This design was run with modified .lib files in place of the original ASAP7 PDK's. Gate delays, capacitances and power were changed (see the excerpt below), so these are not the results of the original ASAP7. The PDK's .lef, .gds and wire RC files are unchanged.

### config.mk
export PLATFORM = asap7
export DESIGN_NAME = ifid_stage_ctrl
export DESIGN_NICKNAME = d
export VERILOG_FILES = /design/src/rtl/ifid_stage_ctrl.sv
export SDC_FILE = /design/constraint.sdc
export NUM_CORES = 1
export LEC_CHECK = 0
export BC_NLDM_LIB_FILES = /design/modified/asap7sc7p5t_AO_RVT_FF_nldm_211120.lib /design/modified/asap7sc7p5t_INVBUF_RVT_FF_nldm_220122.lib /design/modified/asap7sc7p5t_OA_RVT_FF_nldm_211120.lib /design/modified/asap7sc7p5t_SIMPLE_RVT_FF_nldm_211120.lib /design/modified/asap7sc7p5t_SEQ_RVT_FF_nldm_220123.lib
export BUFFER_PORTS_ARGS = -buffer_cell BUFx4_ASAP7_75t_R
export CORE_MARGIN = 0.5
export CORE_UTILIZATION = 40
export CORNER = BC
export DETAILED_ROUTE_END_ITERATION = 8
export HOLD_SLACK_MARGIN = 3.0
export MAX_ROUTING_LAYER = M5
export PLACE_DENSITY = 0.72
export RECOVER_POWER = 100
export SYNTH_ARGS = -nofsm -noshare
export SYNTH_HDL_FRONTEND = slang
export SYNTH_SLANG_ARGS = --single-unit
export TNS_END_PERCENT = 100
### constraint.sdc
# times in ps, capacitances in fF
create_clock -name clk -period 230 [get_ports clk]
set_input_delay 0 -clock clk [delete_from_list [all_inputs] [get_ports clk]]
set_output_delay 0 -clock clk [all_outputs]
set_load 2 [all_outputs]
### src/rtl/ifid_stage_ctrl.sv
// IF/ID pipeline latch with a one-entry skid buffer.
// Executes the hazard unit's bubble and squash requests and drives the ID/EX load and instruction.
module ifid_stage_ctrl #(
  parameter int unsigned       WIDTH = 16,
  parameter logic [WIDTH-1:0] NOP   = 16'h0000,
  parameter int unsigned       CNT_W = 16
) (
  input  logic             clk,
  input  logic             rst_n,
  input  logic             fetch_valid,
  output logic             fetch_ready,
  input  logic [WIDTH-1:0] fetch_ir,
  input  logic [WIDTH-1:0] fetch_pc,
  input  logic             gen_bubble,
  input  logic             squash_ID,
  input  logic             stall,
  output logic [WIDTH-1:0] IF_ID_ir,
  output logic [WIDTH-1:0] IF_ID_pc,
  output logic             IF_ID_valid,
  output logic             id_ex_load,
  output logic [WIDTH-1:0] id_ex_ir,
  output logic [CNT_W-1:0] bubble_count
);

  typedef enum logic [1:0] {StEmpty, StFull, StSkid} state_e;

  state_e           state_q;
  logic [WIDTH-1:0] out_ir_q, out_pc_q;
  logic [WIDTH-1:0] skid_ir_q, skid_pc_q;
  logic [CNT_W-1:0] bubble_count_q;

  logic accept;
  logic hold;
  logic advance;

  // Ready depends on state alone so the fetch side sees no combinational path from hazards.
  assign fetch_ready = (state_q != StSkid);
  assign accept      = fetch_valid & fetch_ready;
  assign hold        = stall | gen_bubble;
  assign advance     = (state_q != StEmpty) & ~squash_ID & ~hold;

  always_ff @(posedge clk or negedge rst_n) begin
    if (!rst_n) begin
      state_q        <= StEmpty;
      out_ir_q       <= NOP;
      out_pc_q       <= '0;
      skid_ir_q      <= NOP;
      skid_pc_q      <= '0;
      bubble_count_q <= '0;
    end else if (squash_ID) begin
      // Squash wins over stall; a word accepted this cycle is dropped with the rest.
      state_q   <= StEmpty;
      out_ir_q  <= NOP;
      out_pc_q  <= '0;
      skid_ir_q <= NOP;
      skid_pc_q <= '0;
    end else begin
      if (gen_bubble && !stall && (bubble_count_q != '1)) begin
        bubble_count_q <= bubble_count_q + CNT_W'(1);
      end
      unique case (state_q)
        StEmpty: begin
          if (accept) begin
            state_q  <= StFull;
            out_ir_q <= fetch_ir;
            out_pc_q <= fetch_pc;
          end
        end
        StFull: begin
          if (!hold) begin
            if (accept) begin
              out_ir_q <= fetch_ir;
              out_pc_q <= fetch_pc;
            end else begin
              state_q <= StEmpty;
            end
          end else if (accept) begin
            state_q   <= StSkid;
            skid_ir_q <= fetch_ir;
            skid_pc_q <= fetch_pc;
          end
        end
        StSkid: begin
          if (!hold) begin
            state_q  <= StFull;
            out_ir_q <= skid_ir_q;
            out_pc_q <= skid_pc_q;
          end
        end
        default: state_q <= StEmpty;
      endcase
    end
  end

  assign IF_ID_valid  = (state_q != StEmpty);
  assign IF_ID_ir     = IF_ID_valid ? out_ir_q : NOP;
  assign IF_ID_pc     = out_pc_q;
  assign bubble_count = bubble_count_q;

  // Squash still loads ID/EX (with a NOP) even under a downstream stall.
  assign id_ex_load = rst_n & (squash_ID | ~stall);
  assign id_ex_ir   = advance ? out_ir_q : NOP;

endmodule

### asap7_excerpts/config.mk
# Excerpt of asap7/config.mk
# A value set with ?= is a default, which the design's own settings replace.
export DONT_USE_CELLS          = *x1p*_ASAP7* *xp*_ASAP7*
export DONT_USE_CELLS          += SDF* ICG*
export PLACE_DENSITY ?= 0.60
export MIN_ROUTING_LAYER       ?= M2
export MIN_CLK_ROUTING_LAYER   ?= M4
export MAX_ROUTING_LAYER       ?= M7
### asap7_excerpts/tech.lef
# Excerpt of asap7/lef/asap7_tech_1x_201209.lef
LAYER M1
  TYPE ROUTING ;
  DIRECTION VERTICAL ;
  PITCH 0.036 ;
  WIDTH 0.018 ;
END M1
LAYER M2
  TYPE ROUTING ;
  DIRECTION HORIZONTAL ;
  WIDTH 0.018 ;
  PITCH 0.045 0.036 ;
END M2
LAYER M3
  TYPE ROUTING ;
  DIRECTION VERTICAL ;
  PITCH 0.036 ;
  WIDTH 0.018 ;
END M3
LAYER M4
  TYPE ROUTING ;
  DIRECTION HORIZONTAL ;
  PITCH 0.048 ;
  WIDTH 0.024 ;
END M4
LAYER M5
  TYPE ROUTING ;
  DIRECTION VERTICAL ;
  PITCH 0.048 ;
  WIDTH 0.024 ;
END M5
LAYER M6
  TYPE ROUTING ;
  DIRECTION HORIZONTAL ;
  PITCH 0.064 ;
  WIDTH 0.032 ;
END M6
LAYER M7
  TYPE ROUTING ;
  DIRECTION VERTICAL ;
  PITCH 0.064 ;
  WIDTH 0.032 ;
  TYPE ROUTING ;
  DIRECTION VERTICAL ;
END M7
# Excerpt of asap7/lef/asap7sc7p5t_28_R_1x_220121a.lef
SITE asap7sc7p5t
  CLASS CORE ;
  SIZE 0.054 BY 0.270 ;
END asap7sc7p5t
### asap7_excerpts/setRC.tcl
# Excerpt of asap7/setRC.tcl
# kohm/um and fF/um, for estimates until the routed wires are extracted.
set_layer_rc -layer M2 -resistance 4.62311E-02 -capacitance 1.84542E-01
set_layer_rc -layer M3 -resistance 3.63251E-02 -capacitance 1.53955E-01
set_layer_rc -layer M4 -resistance 2.03083E-02 -capacitance 1.89434E-01
set_layer_rc -layer M5 -resistance 1.93005E-02 -capacitance 1.71593E-01
set_layer_rc -layer M6 -resistance 1.18619E-02 -capacitance 1.76146E-01
set_layer_rc -layer M7 -resistance 1.25311E-02 -capacitance 1.47030E-01
set_wire_rc -signal -resistance 3.23151E-02 -capacitance 1.73323E-01
set_wire_rc -clock -resistance 5.13971E-02 -capacitance 1.44549E-01
### asap7_excerpts/modified/cells.lib
/* Modified .lib (not the original ASAP7 values) */
/* Excerpt of the modified library that the flow read. Cells: for some kinds of gate, the type with
   the most instances after synthesis of run 1. It also covers part of the worst setup path after
   synthesis of run 1. Delay tables are given for some arcs of that path, cut to the rows and
   columns near its slews and loads. Of an arc's conditions, only those that set its delay on the
   path are kept. Further tables are examples, with their first few index points only. Units and
   nominal conditions, the same in each file, are given once. Other cells, attributes and tables are
   omitted. */
/* /design/modified/asap7sc7p5t_AO_RVT_FF_nldm_211120.lib (modified) */
library (asap7sc7p5t_AO_RVT_FF_nldm_211120) {
  delay_model : table_lookup;
  capacitive_load_unit (1,ff);
  leakage_power_unit : "1pW";
  time_unit : "1ps";
  voltage_unit : "1V";
  nom_voltage : 0.77;
  lu_table_template (delay_template_7x7_x1) {
    variable_1 : input_net_transition;
    variable_2 : total_output_net_capacitance;
  }
  cell (AO21x1_ASAP7_75t_R) {
    area : 0.08748;
    leakage_power () {
      value : 64.7919;
    }
    pin (Y) {
      direction : output;
      function : "(A1 * A2) + (B)";
      timing () {
        related_pin : "A1";
        timing_sense : positive_unate;
        timing_type : combinational;
        cell_rise (delay_template_7x7_x1) {
          index_1 ("5, 10");
          index_2 ("0.72, 1.44, 2.88");
          values ( \
            "10.0905, 11.952, 15.2862", \
            "10.809, 12.6735, 16.0033" \
          );
        }
      }
    }
    pin (A1) {
      direction : input;
      capacitance : 0.589008;
    }
    pin (A2) {
      direction : input;
      capacitance : 0.602464;
    }
    pin (B) {
      direction : input;
      capacitance : 0.60274;
    }
  }
}
/* /design/modified/asap7sc7p5t_INVBUF_RVT_FF_nldm_220122.lib (modified) */
library (asap7sc7p5t_INVBUF_RVT_FF_nldm_211120) {
  lu_table_template (delay_template_7x7_x1) {
    variable_1 : input_net_transition;
    variable_2 : total_output_net_capacitance;
  }
  cell (BUFx2_ASAP7_75t_R) {
    area : 0.0729;
    leakage_power () {
      value : 73.062;
    }
    pin (Y) {
      direction : output;
      function : "A";
      timing () {
        related_pin : "A";
        timing_sense : positive_unate;
        timing_type : combinational;
        cell_rise (delay_template_7x7_x1) {
          index_1 ("5, 10, 20");
          index_2 ("1.44, 2.88, 5.76");
          values ( \
            "10.6514, 12.571, 15.9749", \
            "11.9312, 13.846, 17.252", \
            "14.1994, 16.1022, 19.4995" \
          );
        }
      }
    }
    pin (A) {
      direction : input;
      capacitance : 0.519338;
    }
  }
  cell (INVx1_ASAP7_75t_R) {
    area : 0.04374;
    leakage_power () {
      value : 24.4622;
    }
    pin (Y) {
      direction : output;
      function : "!A";
      timing () {
        related_pin : "A";
        timing_sense : negative_unate;
        timing_type : combinational;
        cell_rise (delay_template_7x7_x1) {
          index_1 ("5, 10");
          index_2 ("0.72, 1.44, 2.88");
          values ( \
            "3.03736, 4.19227, 6.45377", \
            "3.90171, 5.17572, 7.42704" \
          );
        }
      }
    }
    pin (A) {
      direction : input;
      capacitance : 0.690553;
    }
  }
}
/* /design/modified/asap7sc7p5t_OA_RVT_FF_nldm_211120.lib (modified) */
library (asap7sc7p5t_OA_RVT_FF_nldm_211120) {
  lu_table_template (delay_template_7x7_x1) {
    variable_1 : input_net_transition;
    variable_2 : total_output_net_capacitance;
  }
  power_lut_template (power_template_7x7_x1) {
    variable_1 : input_transition_time;
    variable_2 : total_output_net_capacitance;
  }
  cell (OA211x2_ASAP7_75t_R) {
    area : 0.11664;
    leakage_power () {
      value : 54.935;
    }
    pin (Y) {
      direction : output;
      function : "(A1 * B * C) + (A2 * B * C)";
      timing () {
        related_pin : "A1";
        timing_sense : positive_unate;
        timing_type : combinational;
        cell_rise (delay_template_7x7_x1) {
          index_1 ("5, 10");
          index_2 ("1.44, 2.88");
          values ( \
            "19.359, 22.2435", \
            "20.7787, 23.5675" \
          );
        }
      }
      internal_power () {
        related_pin : "C";
        when : "(!A1 * A2 * B)";
        rise_power (power_template_7x7_x1) {
          index_1 ("5, 10");
          index_2 ("1.44, 2.88, 5.76");
          values ( \
            "0.423274, 0.434339, 0.451371", \
            "0.419349, 0.43004, 0.447218" \
          );
        }
      }
    }
    pin (A1) {
      direction : input;
      capacitance : 0.503284;
    }
    pin (A2) {
      direction : input;
      capacitance : 0.53049;
    }
    pin (B) {
      direction : input;
      capacitance : 0.406426;
    }
    pin (C) {
      direction : input;
      capacitance : 0.415953;
    }
  }
}
/* /design/modified/asap7sc7p5t_SIMPLE_RVT_FF_nldm_211120.lib (modified) */
library (asap7sc7p5t_SIMPLE_RVT_FF_nldm_250407) {
  lu_table_template (delay_template_7x7) {
    variable_1 : input_net_transition;
    variable_2 : total_output_net_capacitance;
  }
  power_lut_template (power_template_7x7) {
    variable_1 : input_transition_time;
    variable_2 : total_output_net_capacitance;
  }
  cell (AND3x1_ASAP7_75t_R) {
    area : 0.08748;
    cell_leakage_power : 45.7824;
    leakage_power () {
      value : 45.7824;
    }
    pin (Y) {
      direction : output;
      function : "(A * B * C)";
      timing () {
        related_pin : "C";
        timing_sense : positive_unate;
        timing_type : combinational;
        cell_rise (delay_template_7x7) {
          index_1 ("5, 10, 20");
          index_2 ("1.44, 2.88");
          values ( \
            "17.1733, 21.0466", \
            "17.7517, 21.6272", \
            "18.8021, 22.688" \
          );
        }
      }
    }
    pin (A) {
      direction : input;
      capacitance : 0.594523;
    }
    pin (B) {
      direction : input;
      capacitance : 0.557327;
    }
    pin (C) {
      direction : input;
      capacitance : 0.587329;
    }
  }
  cell (AND4x1_ASAP7_75t_R) {
    area : 0.10206;
    pin (Y) {
      direction : output;
      function : "(A * B * C * D)";
      timing () {
        related_pin : "D";
        timing_sense : positive_unate;
        timing_type : combinational;
        cell_rise (delay_template_7x7) {
          index_1 ("5, 10, 20");
          index_2 ("0.72, 1.44, 2.88");
          values ( \
            "18.7404, 21.2522, 25.4648", \
            "19.2597, 21.7691, 25.9765", \
            "20.1646, 22.6737, 26.8778" \
          );
        }
      }
    }
    pin (A) {
      direction : input;
      capacitance : 0.598407;
    }
    pin (B) {
      direction : input;
      capacitance : 0.558612;
    }
    pin (C) {
      direction : input;
      capacitance : 0.557021;
    }
    pin (D) {
      direction : input;
      capacitance : 0.573351;
    }
  }
  cell (NAND2x1_ASAP7_75t_R) {
    area : 0.08748;
    cell_leakage_power : 39.4323;
    leakage_power () {
      value : 39.4323;
    }
    pin (Y) {
      direction : output;
      function : "(!A) + (!B)";
      timing () {
        related_pin : "A";
        timing_sense : negative_unate;
        timing_type : combinational;
        cell_rise (delay_template_7x7) {
          index_1 ("5, 10, 20");
          index_2 ("0.72, 1.44");
          values ( \
            "6.5917, 8.29362", \
            "7.98488, 9.69697", \
            "10.4502, 12.4873" \
          );
        }
      }
    }
    pin (A) {
      direction : input;
      capacitance : 0.917133;
    }
    pin (B) {
      direction : input;
      capacitance : 0.918467;
    }
  }
  cell (NOR2x1_ASAP7_75t_R) {
    area : 0.08748;
    cell_leakage_power : 25.6888;
    leakage_power () {
      value : 25.6888;
    }
    pin (Y) {
      direction : output;
      function : "(!A * !B)";
      timing () {
        related_pin : "A";
        timing_sense : negative_unate;
        timing_type : combinational;
        cell_rise (delay_template_7x7) {
          index_1 ("10, 20, 40");
          index_2 ("1.44, 2.88, 5.76");
          values ( \
            "7.95498, 10.9228, 16.7791", \
            "9.50947, 12.8072, 18.7183", \
            "11.624, 15.5693, 22.2993" \
          );
        }
      }
      internal_power () {
        related_pin : "B";
        rise_power (power_template_7x7) {
          index_1 ("5, 10, 20");
          index_2 ("0.72, 1.44");
          values ( \
            "0.815888, 0.834743", \
            "0.794924, 0.810561", \
            "0.79122, 0.799154" \
          );
        }
      }
    }
    pin (A) {
      direction : input;
      capacitance : 0.827974;
    }
    pin (B) {
      direction : input;
      capacitance : 0.839184;
    }
  }
  cell (OR4x1_ASAP7_75t_R) {
    area : 0.10206;
    cell_leakage_power : 37.5596;
    leakage_power () {
      value : 37.5596;
    }
    pin (Y) {
      direction : output;
      function : "(A) + (B) + (C) + (D)";
      timing () {
        related_pin : "B";
        timing_sense : positive_unate;
        timing_type : combinational;
        cell_fall (delay_template_7x7) {
          index_1 ("5, 10, 20, 40");
          index_2 ("1.44, 2.88, 5.76");
          values ( \
            "19.433, 22.8654, 28.644", \
            "20.1197, 23.5515, 29.3331", \
            "21.677, 25.1103, 30.8978", \
            "24.5689, 28.0542, 33.92" \
          );
        }
      }
    }
    pin (A) {
      direction : input;
      capacitance : 0.525544;
    }
    pin (B) {
      direction : input;
      capacitance : 0.490916;
    }
    pin (C) {
      direction : input;
      capacitance : 0.489867;
    }
    pin (D) {
      direction : input;
      capacitance : 0.504354;
    }
  }
  cell (TIEHIx1_ASAP7_75t_R) {
    area : 0.04374;
    cell_leakage_power : 0.363235;
    leakage_power () {
      value : 0.363235;
    }
    pin (H) {
      direction : output;
      function : "1";
    }
  }
  cell (XNOR2x1_ASAP7_75t_R) {
    area : 0.17496;
    pin (Y) {
      direction : output;
      function : "(A * B) + (!A * !B)";
      timing () {
        related_pin : "B";
        timing_sense : positive_unate;
        timing_type : combinational;
        when : "A";
        cell_rise (delay_template_7x7) {
          index_1 ("5, 10, 20, 40");
          index_2 ("0.72, 1.44, 2.88");
          values ( \
            "10.7416, 11.8262, 13.6673", \
            "11.4356, 12.5168, 14.3608", \
            "12.7271, 13.8198, 15.6784", \
            "14.6398, 15.7533, 17.6508" \
          );
        }
      }
    }
    pin (A) {
      direction : input;
      capacitance : 1.10961;
    }
    pin (B) {
      direction : input;
      capacitance : 1.1215;
    }
  }
  cell (XNOR2x2_ASAP7_75t_R) {
    area : 0.16038;
    cell_leakage_power : 115.774;
    leakage_power () {
      value : 115.774;
    }
    pin (Y) {
      direction : output;
      function : "(A * B) + (!A * !B)";
    }
    pin (A) {
      direction : input;
      capacitance : 0.714278;
    }
    pin (B) {
      direction : input;
      capacitance : 0.669464;
    }
  }
}
/* /design/modified/asap7sc7p5t_SEQ_RVT_FF_nldm_220123.lib (modified) */
library (asap7sc7p5t_SEQ_RVT_FF_nldm_220123) {
  lu_table_template (delay_template_7x7) {
    variable_1 : input_net_transition;
    variable_2 : total_output_net_capacitance;
  }
  power_lut_template (passive_power_template_7x1) {
    variable_1 : input_transition_time;
  }
  cell (DFFASRHQNx1_ASAP7_75t_R) {
    area : 0.37908;
    leakage_power () {
      value : 129.656;
    }
    pin (QN) {
      direction : output;
      function : "IQN";
      timing () {
        related_pin : "CLK";
        timing_sense : non_unate;
        timing_type : rising_edge;
        cell_fall (delay_template_7x7) {
          index_1 ("5, 10, 20");
          index_2 ("1.44, 2.88, 5.76");
          values ( \
            "24.2644, 28.054, 33.8339", \
            "25.1867, 28.9767, 34.7549", \
            "26.8643, 30.6595, 36.438" \
          );
        }
      }
    }
    pin (CLK) {
      direction : input;
      capacitance : 0.457868;
      internal_power () {
        when : "(!D * !RESETN * !SETN * !QN)";
        rise_power (passive_power_template_7x1) {
          index_1 ("5, 10, 20");
          values ( \
            "0.52182, 0.51427, 0.506956" \
          );
        }
      }
    }
    pin (D) {
      direction : input;
      capacitance : 0.56732;
    }
    pin (RESETN) {
      direction : input;
      capacitance : 0.730647;
    }
    pin (SETN) {
      direction : input;
      capacitance : 1.05966;
    }
    ff (IQN,IQNN) {
      clear : "!SETN";
      clocked_on : "CLK";
      next_state : "!D";
      preset : "!RESETN";
    }
  }
}
The following results are with the modified .lib, not the original.
======== Use of the excerpt's cells after synthesis of run 1 ========
instances and area
  library cell      count  area of all instances (µm²)
  DFFASRHQNx1       82     31.085
  INVx1             69     3.018
  NOR2x1            53     4.636
  AO21x1            37     3.237
  AND3x1            35     3.062
  OA211x2           32     3.732
  NAND2x1           18     1.575
  BUFx2             18     1.312
  OR4x1             11     1.123
  XNOR2x2           10     1.604
  XNOR2x1           1      0.175
  AND4x1            1      0.102
  TIEHIx1           1      0.044
  other types (16)  86     9.025
  all cells         454    63.729

======== Slew, load and delay along the worst setup path after synthesis of run 1 ========
OpenSTA, ideal clock, no wires.
start of the path
  path type ............................... reg-to-reg
  launch clock arrival .................... 0.0 ps
arc by arc
  library cell  pins       transitions   input transition (ps)  fanout  load (fF)  cell delay (ps)
  DFFASRHQNx1   CLK to QN  rise to fall  0.0                    4       2.95       27.3
  OR4x1         B to Y     fall to fall  16.3                   5       2.80       24.4
  NOR2x1        A to Y     fall to rise  14.8                   2       1.71       9.3
  AND4x1        D to Y     rise to rise  11.3                   3       2.06       23.7
  AND3x1        C to Y     rise to rise  16.0                   2       2.29       20.7
  XNOR2x1       B to Y     rise to rise  15.8                   1       0.57       12.0
at the end point
  arrival ................................. 117.2 ps
  required time ........................... 221.0 ps
  path slack .............................. 103.8 ps

The following results are with the modified .lib, not the original.
==> results.py, run 1 <==
metrics = {
    "run_status": {
        "status": "complete, no violations",
    },
    "grt": {
        "grt_pass1_wl_mm": 2.26,
        "grt_pass1_vias": 4874,
        "grt_usage_pct": 12.5,
        "grt_max_degree": 53,
        "grt_overflow": 0,
    },
    "setup_path": {
        "critPathArrivalTime_ps": 235,
        "cp.required_ps": 260,
        "cp_num_buf_inv": 3,
        "cp-end-kind": "flop",
        "slowest_delay_ps": 44,
        "crit_type": "reg2reg",
        "crit_path_cell_trace": "BUFx2 > OR3x1 > BUFx2 > NOR2x1 > AO22x1 > BUFx2",
        "start_kind": "flop",
        "startpoint": "state_q[0]",
        "path_max_fanout": 34,
        "rr_startpoint": "state_q[0]",
        "cp_common_cell": "BUFx2",
        "path_delay_family": "buffers and inverters",
        "worst_path_max_delay_cell": "DFFASRHQNx1",
    },
    "sta": {
        "worst_pin_slew_ps": 123,
        "hold_viol_final": 0,
        "finClkSkew_ps": 2.36,
        "rsz0062_at_grt": "no",
        "finalMaxSlewViolations": 0,
        "setup_viol": 0,
        "final.period_utilization_pct": 89.0,
        "fin_tns_setup_ps": 0,
        "period_needed_ps": 205,
        "fmax_mhz": 4880,
        "slew_headroom_pct": 61.7,
    },
    "floorplan": {
        "die_h_um": 13.6,
        "ios": 105,
        "start_util_pct": 40.8,
        "rows": 46,
        "fp.dieArea_um2": 186,
        "core_area_um2": 156,
        "dieWidth_um": 13.6,
    },
    "layout": {
        "layout_common_cells": "BUFx4 (113), BUFx2 (93), DFFASRHQNx1 (82), TIEHIx1 (82), INVx1 (69)",
        "final_nets": 755,
        "regArea_um2": 31.1,
        "layout-drive-gt1-share_pct": 41.7,
        "fillers": 876,
        "area_growth_pct": 36.2,
        "antenna_cells": 0,
        "final_common_cell": "BUFx4",
        "fin_util_pct": 55.5,
        "multiInputGateArea_um2": 26.9,
    },
    "clocking": {
        "postCtsResizedCells": 0,
        "h-tree-depth": 3,
        "clk_latency_ps": 39,
        "cts.sinks": 82,
        "cts.clk_slew.worst_paths_ps": 15,
        "tritoncts": "done",
        "post-cts-setup-buffer-count": 0,
        "cts_buffer_depth": 2,
        "root_buffer": "BUFx4",
        "cts_buffers": 9,
    },
    "synth": {
        "avgSynthCellArea_um2": 0.140,
        "synth.distinct_cells": 29,
        "postSynthCellCount": 454,
        "syn_area_um2": 63.7,
        "ys.flop_type": "DFFASRHQNx1",
        "synthArstFlopShare_pct": 100,
        "yosysWarnings": 1,
        "yosysSeqAreaShare_pct": 48.8,
        "synth-seq-cells": 82,
    },
    "detailed_routing": {
        "drt-total-wl_mm": 1.41,
        "ant_nets": 0,
        "drt_iter0_markers": 91,
        "drc": 0,
        "viasPerCell": 6.23,
        "first_pass_iters": 4,
        "routedWlPerCell_um": 1.73,
        "vias": 5071,
    },
    "min_path": {
        "hp-start": "gen_bubble",
        "hp-class": "in2reg",
    },
    "placed_design": {
        "hpwl_um": 940,
        "io_buffers": 104,
        "gp_congestion": 0.601,
    },
    "power": {
        "p_total_mw": 1.76,
        "power.density_nw_per_um2": 20300,
        "vdd_drop_max_mv": 5.11,
        "p_leak_nw": 32.0,
    },
    "job": {
        "drv_cap": 0,
    },
}
## flip-flops by register name (all words and copies together) (netlist names)
| name | count |
|---|---|
| IF_ID_pc | 16 |
| skid_ir_q | 16 |
| state_q | 2 |
| bubble_count | 16 |
| out_ir_q | 16 |
| skid_pc_q | 16 |
## synthesized netlist by cell type (10+ instances only)
master       number  area share, %
AND2x2           20            2.7
AND3x1           35            4.8
AO21x1           37            5.1
AO21x2           15            2.4
AO22x1           16            3.3
BUFx2            18            2.1
DFFASRHQNx1      82             49
INVx1            69            4.7
NAND2x1          18            2.5
NOR2x1           53            7.3
OA211x2          32            5.9
OR4x1            11            1.8
XNOR2x2          10            2.5
## repair_timing
action / 4_1_cts / 5_1_grt
hold endpoints to repair: 88 / 6
hold buffers: 89 / 1
endpoints found under the setup margin: 0 / 0
## tightest hold or removal path, cell delays in order
cell and delay, ps:
BUFx4 14, AND3x1 17, INVx1 4, OR4x1 11, AOI21x1 6
## final timing paths
path	end	slack (ps)	depth (start not counted)
setup reg to reg	skid_ir_q[10]	25	6
hold / removal	bubble_count[11]	7	5
hold reg to reg	bubble_count[15]	27	1
setup / recovery	skid_ir_q[10]	25	6
min in group asynchronous	bubble_count[6]	13	4
max in group asynchronous	skid_ir_q[1]	185	4
## report_power, final
part	switching (mW)	internal [mW]
Combinational	0.160	0.362
Clock	0.179	0.339
Sequential	0.0424	0.679
Total	0.381	1.38
## metal layers
metal  GRT usage [%]  routed length, um  part of all wire (%)
M2              22.3                525                    37
M3              19.5                698                    50
M4              2.58                136                   9.6
M5              2.85                 50                   3.5
M6                 -                  0                     0
M7                 -                  0                     0
## per-stage QoR
step / hold WS, ps / cell area, um2 / cells / setup WS, ps
2_1_floorplan: -10.1 / 67.3 / 535 / 104
3_3_place_gp: 13.5 / 78.7 / 708 / 58.8
3_5_place_dp: 13.9 / 78.7 / 708 / 56.2
4_1_cts: 3.21 / 87.0 / 813 / 38.4
5_1_grt: 4.99 / 86.8 / 814 / 18.4
6_report: 6.91 / 86.8 / 814 / 25.2
## area by class of cell
cell class              count  share of cell area, %
flip-flops and latches     82                   35.8
clock inverters             3                  0.235
tie cells                  82                   4.13
inverters                  71                   3.61
repair buffers            199                   20.2
clock buffers              13                   1.83
well taps                  92                   3.09
multi-input cells         272                   31.0
## logic make-up after synthesis
kind of cell	Yosys count	synth area share [%]
AND/OR/NAND/NOR	154	21.9
AO/OA/AOI/OAI	107	17.8
buffers and inverters	99	8.58
flip-flops	82	48.8
XOR/XNOR	11	2.79
other	1	0.0686
(Power assumes the default switching activity.)
==> run 2: changes to the inputs <==
--- a/config.mk
+++ b/config.mk
@@ -8,12 +8,11 @@
 export BC_NLDM_LIB_FILES = /design/modified/asap7sc7p5t_AO_RVT_FF_nldm_211120.lib /design/modified/asap7sc7p5t_INVBUF_RVT_FF_nldm_220122.lib /design/modified/asap7sc7p5t_OA_RVT_FF_nldm_211120.lib /design/modified/asap7sc7p5t_SIMPLE_RVT_FF_nldm_211120.lib /design/modified/asap7sc7p5t_SEQ_RVT_FF_nldm_220123.lib
 export BUFFER_PORTS_ARGS = -buffer_cell BUFx4_ASAP7_75t_R
 export CORE_MARGIN = 0.5
-export CORE_UTILIZATION = 40
+export CORE_UTILIZATION = 60
 export CORNER = BC
 export DETAILED_ROUTE_END_ITERATION = 8
 export HOLD_SLACK_MARGIN = 3.0
-export MAX_ROUTING_LAYER = M5
-export PLACE_DENSITY = 0.72
+export PLACE_DENSITY = 0.95
 export RECOVER_POWER = 100
 export SYNTH_ARGS = -nofsm -noshare
 export SYNTH_HDL_FRONTEND = slang
The following results are with the modified .lib, not the original.
==> run 2 against run 1 <==
- critical endpoint is now id_ex_ir[4]
- non-clock buffer count is the same
- flip-flop and latch count unchanged
- critical path depth is 1 lower
==> results.py, run 2 (synthesis results as in run 1) <==
metrics = {
    "detailed_routing": {
        "drc": 0,
        "vias": 5254,
        "viasPerCell": 6.58,
        "drt_iter0_markers": 117,
        "routedWlPerCell_um": 1.80,
        "first_pass_iters": 4,
        "ant_nets": 0,
        "drt-total-wl_mm": 1.43,
    },
    "clocking": {
        "tritoncts": "done",
        "postCtsResizedCells": 0,
        "cts_buffer_depth": 2,
        "cts.clk_slew.worst_paths_ps": 24,
        "h-tree-depth": 3,
        "post-cts-setup-buffer-count": 0,
        "clk_latency_ps": 39,
        "cts.sinks": 82,
        "cts_buffers": 9,
        "root_buffer": "BUFx2",
        "hold_buffers": 90,
    },
    "placed_design": {
        "io_buffers": 104,
        "hpwl_um": 883,
        "gp_congestion": 0.568,
    },
    "floorplan": {
        "die_h_um": 11.3,
        "start_util_pct": 60.5,
        "core_area_um2": 105,
        "fp.dieArea_um2": 128,
        "rows": 38,
        "ios": 105,
        "dieWidth_um": 11.3,
    },
    "grt": {
        "grt_pass1_wl_mm": 2.29,
        "grt_overflow": 0,
        "grt_max_degree": 59,
        "grt_usage_pct": 14.2,
        "grt_pass1_vias": 4919,
    },
    "setup_path": {
        "start_kind": "flop",
        "cp-end-kind": "output pin",
        "cp.required_ps": 230,
        "path_max_fanout": 21,
        "crit_type": "reg2out",
        "critPathArrivalTime_ps": 195,
    },
    "layout": {
        "layout_common_cells": "BUFx4 (104), BUFx2 (103), DFFASRHQNx1 (82), TIEHIx1 (82), INVx1 (69)",
        "layout-drive-gt1-share_pct": 41.7,
        "area_growth_pct": 34.7,
        "final_nets": 755,
        "antenna_cells": 0,
        "final_common_cell": "BUFx4",
    },
    "sta": {
        "fmax_mhz": 5130,
        "worst_pin_slew_ps": 159,
        "final.period_utilization_pct": 84.8,
        "finClkSkew_ps": 4.07,
        "rsz0062_at_grt": "no",
        "finalMaxSlewViolations": 0,
        "setup_viol": 0,
        "hold_viol_final": 0,
        "slew_headroom_pct": 50.3,
        "period_needed_ps": 195,
        "fin_tns_setup_ps": 0,
    },
    "power": {
        "p_leak_nw": 31.6,
        "vdd_drop_max_mv": 6.52,
        "p_total_mw": 1.57,
        "power.density_nw_per_um2": 18300,
    },
    "job": {
        "drv_cap": 0,
    },
    "min_path": {
        "hp-class": "in2reg",
    },
    "run_status": {
        "status": "complete, no violations",
    },
}
## run 2: cell count changes in the layout (fill, tap and decap cells not counted)
cell     previous run  this run
BUFx6f              0         1
INVx4               0         1
AND2x2             21        20
INVx3               2         1
INVx2               3         5
BUFx4f              3         1
BUFx2              93       103
AND2x4              0         1
BUFx16f             1         0
BUFx4             113       104
BUFx3               2         1
## run 2: power by group
part / switching, mW / internal [mW]
logic: 0.165 / 0.364
registers: 0.0416 / 0.675
clock network: 0.174 / 0.152
total: 0.380 / 1.19
## run 2: per-stage QoR
step                util (%)  hold slack, ps  setup slack (ps)  std cells  instance area, um2
floorplan                  -           -10.1               104        535                67.3
global placement        74.3            13.4              75.1        692                78.3
detailed placement      74.3            13.6              70.9        692                78.3
CTS                     81.7            3.12              40.3        798                86.0
global route            81.5            4.75              24.9        798                85.8
finish                  81.5            6.47              35.0        798                85.8
## run 2: layout make-up
| type | count | area [um2] |
|---|---|---|
| clock inverter | 5 | 0.335 |
| sequential | 82 | 31.1 |
| tie | 82 | 3.59 |
| inverter | 71 | 3.13 |
| clock buffer | 11 | 0.846 |
| tap | 76 | 2.22 |
| timing repair buffer | 199 | 17.6 |
| multi-input combinational | 272 | 27.0 |
| fill | 456 | 19.4 |
## run 2: worst paths after layout
| path | startpoint | end | slack (ps) | depth (start not counted) |
|---|---|---|---|---|
| setup / recovery | state_q[0] | id_ex_ir[4] | 35 | 5 |
| hold / removal | fetch_pc[8] | IF_ID_pc[8] | 6 | 5 |
| max in group asynchronous | rst_n | IF_ID_pc[13] | 166 | 4 |
| hold reg to reg | bubble_count[15] | bubble_count[15] | 26 | 1 |
| min in group asynchronous | rst_n | skid_ir_q[0] | 11 | 4 |
| setup reg to reg | state_q[0] | skid_ir_q[10] | 39 | 6 |
## run 2: worst max-delay path, stage by stage (launching register included)
cell	delay [ps]
DFFASRHQNx1	28
BUFx2	25
AND2x4	26
OR3x1	42
NOR2x1	11
BUFx4	17
## run 2: per-layer routing
metal	vias to the layer above	routed length (um)	global-route usage [%]
M7	-	0	0
M1	1932	-	-
M5	0	41	3.92
M3	491	749	30.3
M2	2763	442	32.6
M4	68	199	2.86
M6	0	0	0
==> run 3: changes to the inputs <==
--- a/config.mk
+++ b/config.mk
@@ -8,11 +8,11 @@
 export BC_NLDM_LIB_FILES = /design/modified/asap7sc7p5t_AO_RVT_FF_nldm_211120.lib /design/modified/asap7sc7p5t_INVBUF_RVT_FF_nldm_220122.lib /design/modified/asap7sc7p5t_OA_RVT_FF_nldm_211120.lib /design/modified/asap7sc7p5t_SIMPLE_RVT_FF_nldm_211120.lib /design/modified/asap7sc7p5t_SEQ_RVT_FF_nldm_220123.lib
 export BUFFER_PORTS_ARGS = -buffer_cell BUFx4_ASAP7_75t_R
 export CORE_MARGIN = 0.5
-export CORE_UTILIZATION = 60
+export CORE_UTILIZATION = 50
 export CORNER = BC
 export DETAILED_ROUTE_END_ITERATION = 8
 export HOLD_SLACK_MARGIN = 3.0
-export PLACE_DENSITY = 0.95
+export PLACE_DENSITY = 0.87
 export RECOVER_POWER = 100
 export SYNTH_ARGS = -nofsm -noshare
 export SYNTH_HDL_FRONTEND = slang
==> constraint.sdc (replaced) <==
# times in ps, capacitances in fF
create_clock -name clk -period 170 [get_ports clk]
set_input_delay 0 -clock clk [delete_from_list [all_inputs] [get_ports clk]]
set_output_delay 0 -clock clk [all_outputs]
set_load 2 [all_outputs]
The following results are with the modified .lib, not the original.
==> run 3 against run 2 <==
- flip-flop and latch count did not move
- first-iteration DRC count fell by 44%
- highest routed layer unchanged
- hold slack improved by 0.83 ps
- sequential share of layout area fell by 0.49 points
- critical endpoint is now id_ex_ir[8]
- combinational power rose by 35%
==> results.py, run 3 (synthesis results as in run 1) <==
metrics = {
    "run_status": {
        "status": "complete, no violations",
    },
    "floorplan": {
        "dieWidth_um": 12.3,
        "fp.dieArea_um2": 151,
        "ios": 105,
        "die_h_um": 12.3,
        "core_area_um2": 124,
        "rows": 41,
        "start_util_pct": 51.3,
    },
    "clocking": {
        "h-tree-depth": 3,
        "cts_buffer_depth": 2,
        "post-cts-setup-buffer-count": 0,
        "cts.sinks": 82,
        "cts.clk_slew.worst_paths_ps": 15,
        "tritoncts": "done",
        "root_buffer": "BUFx4",
        "cts_buffers": 9,
        "clk_latency_ps": 39,
    },
    "sta": {
        "fmax_mhz": 6320,
        "fin_ws_ps": 11.7,
        "rsz0062_at_grt": "no",
        "holdWs_ps": 7.30,
        "finalMaxSlewViolations": 0,
        "finClkSkew_ps": 2.15,
        "setup_viol": 0,
        "fin_tns_setup_ps": 0,
        "worst_pin_slew_ps": 148,
        "hold_viol_final": 0,
        "final.period_utilization_pct": 93.1,
        "slew_headroom_pct": 53.9,
        "period_needed_ps": 158,
    },
    "detailed_routing": {
        "viasPerCell": 6.30,
        "routedWlPerCell_um": 1.67,
        "drt-total-wl_mm": 1.35,
        "drc": 0,
        "ant_nets": 0,
        "first_pass_iters": 4,
        "vias": 5092,
        "drt_iter0_markers": 66,
    },
    "grt": {
        "grt_usage_pct": 11.4,
        "grt_pass1_wl_mm": 2.24,
        "grt_max_degree": 57,
        "grt_pass1_vias": 4945,
        "grt_overflow": 0,
    },
    "layout": {
        "final_nets": 759,
        "stdcell_count": 808,
        "antenna_cells": 0,
        "area_growth_pct": 36.5,
        "final_common_cell": "BUFx4",
        "layout_common_cells": "BUFx4 (113), BUFx2 (95), DFFASRHQNx1 (82), TIEHIx1 (82), INVx1 (69)",
        "layout-drive-gt1-share_pct": 42.4,
    },
    "setup_path": {
        "reg2reg_slack_ps": 15,
        "path_max_fanout": 16,
        "reg2reg_depth": 4,
        "critPathArrivalTime_ps": 158,
        "start_kind": "flop",
        "cp.required_ps": 170,
        "regToRegEndpoint": "skid_ir_q[3]",
        "crit_type": "reg2out",
        "rr_startpoint": "state_q[0]",
        "cp-end-kind": "output pin",
    },
    "power": {
        "p_leak_nw": 32.5,
        "power.density_nw_per_um2": 27000,
        "vdd_drop_max_mv": 14.0,
        "p_total_mw": 2.35,
    },
    "job": {
        "drv_cap": 0,
    },
    "min_path": {
        "min_to": "skid_ir_q[0]",
        "hp-class": "in2reg",
        "holdPathStages": 4,
        "hp-start": "fetch_ir[0]",
    },
    "placed_design": {
        "place_ws_ps": 26.0,
        "gp_congestion": 0.546,
        "place_inst": 702,
        "io_buffers": 104,
        "hpwl_um": 904,
    },
}
## run 3: cell types whose count changed in the layout (fill, tap and decap cells not counted), sizes merged
| cell | before | now |
|---|---|---|
| BUF | 210 | 215 |
| INV | 76 | 75 |
## run 3: area by class of cell
type	count	area, um2
flip-flops and latches	82	31.1
clock buffers	12	1.47
clock inverters	4	0.248
fillers	604	37.3
repair buffers	203	17.9
multi-input cells	272	27.1
well taps	82	2.39
tie cells	82	3.59
inverters	71	3.13
## run 3: critical path: stages (launching register included)
cell	delay [ps]
DFFASRHQNx1	41
AND2x4	19
OR3x2	31
NOR2x1	9
BUFx4	16
## run 3: where the power goes
part | internal, mW | switching [mW]
logic | 0.496 | 0.217
registers | 0.919 | 0.0568
clock network | 0.431 | 0.233
## run 3: stage by stage
step,area [um2],utilization (%)
CTS,87.1,70.1
finish,87.0,70.0
detailed placement,78.8,63.4
global placement,78.8,63.4
floorplan,67.3,-
global route,87.0,70.0
## run 3: what timing repair did
item / 4_1_cts / 5_1_grt
endpoints found under the hold margin: 76 / 0
endpoints found under the setup margin: 15 / 0
gates resized for setup: 1 / 0
hold buffers: 90 / 0
## run 3: per-layer routing
layer	GRT usage, %	share of wire (%)	up-vias	routed length (um)
M1	-	-	1940	-
M2	24.5	33	2705	442
M3	24.3	51	367	692
M4	4.13	12	80	161
M5	3.22	3.6	0	49
M6	0	0	0	0
M7	0	0	-	0
## run 3: worst max path at each step
stage          slack, ps               end             from
2_1_floorplan         44  bubble_count[12]  bubble_count[1]
3_3_place_gp          30       out_ir_q[4]       state_q[1]
3_5_place_dp          26       out_ir_q[3]       state_q[1]
4_1_cts               11       id_ex_ir[8]       state_q[0]
5_1_grt                4       id_ex_ir[8]       state_q[0]
6_report              12       id_ex_ir[8]       state_q[0]
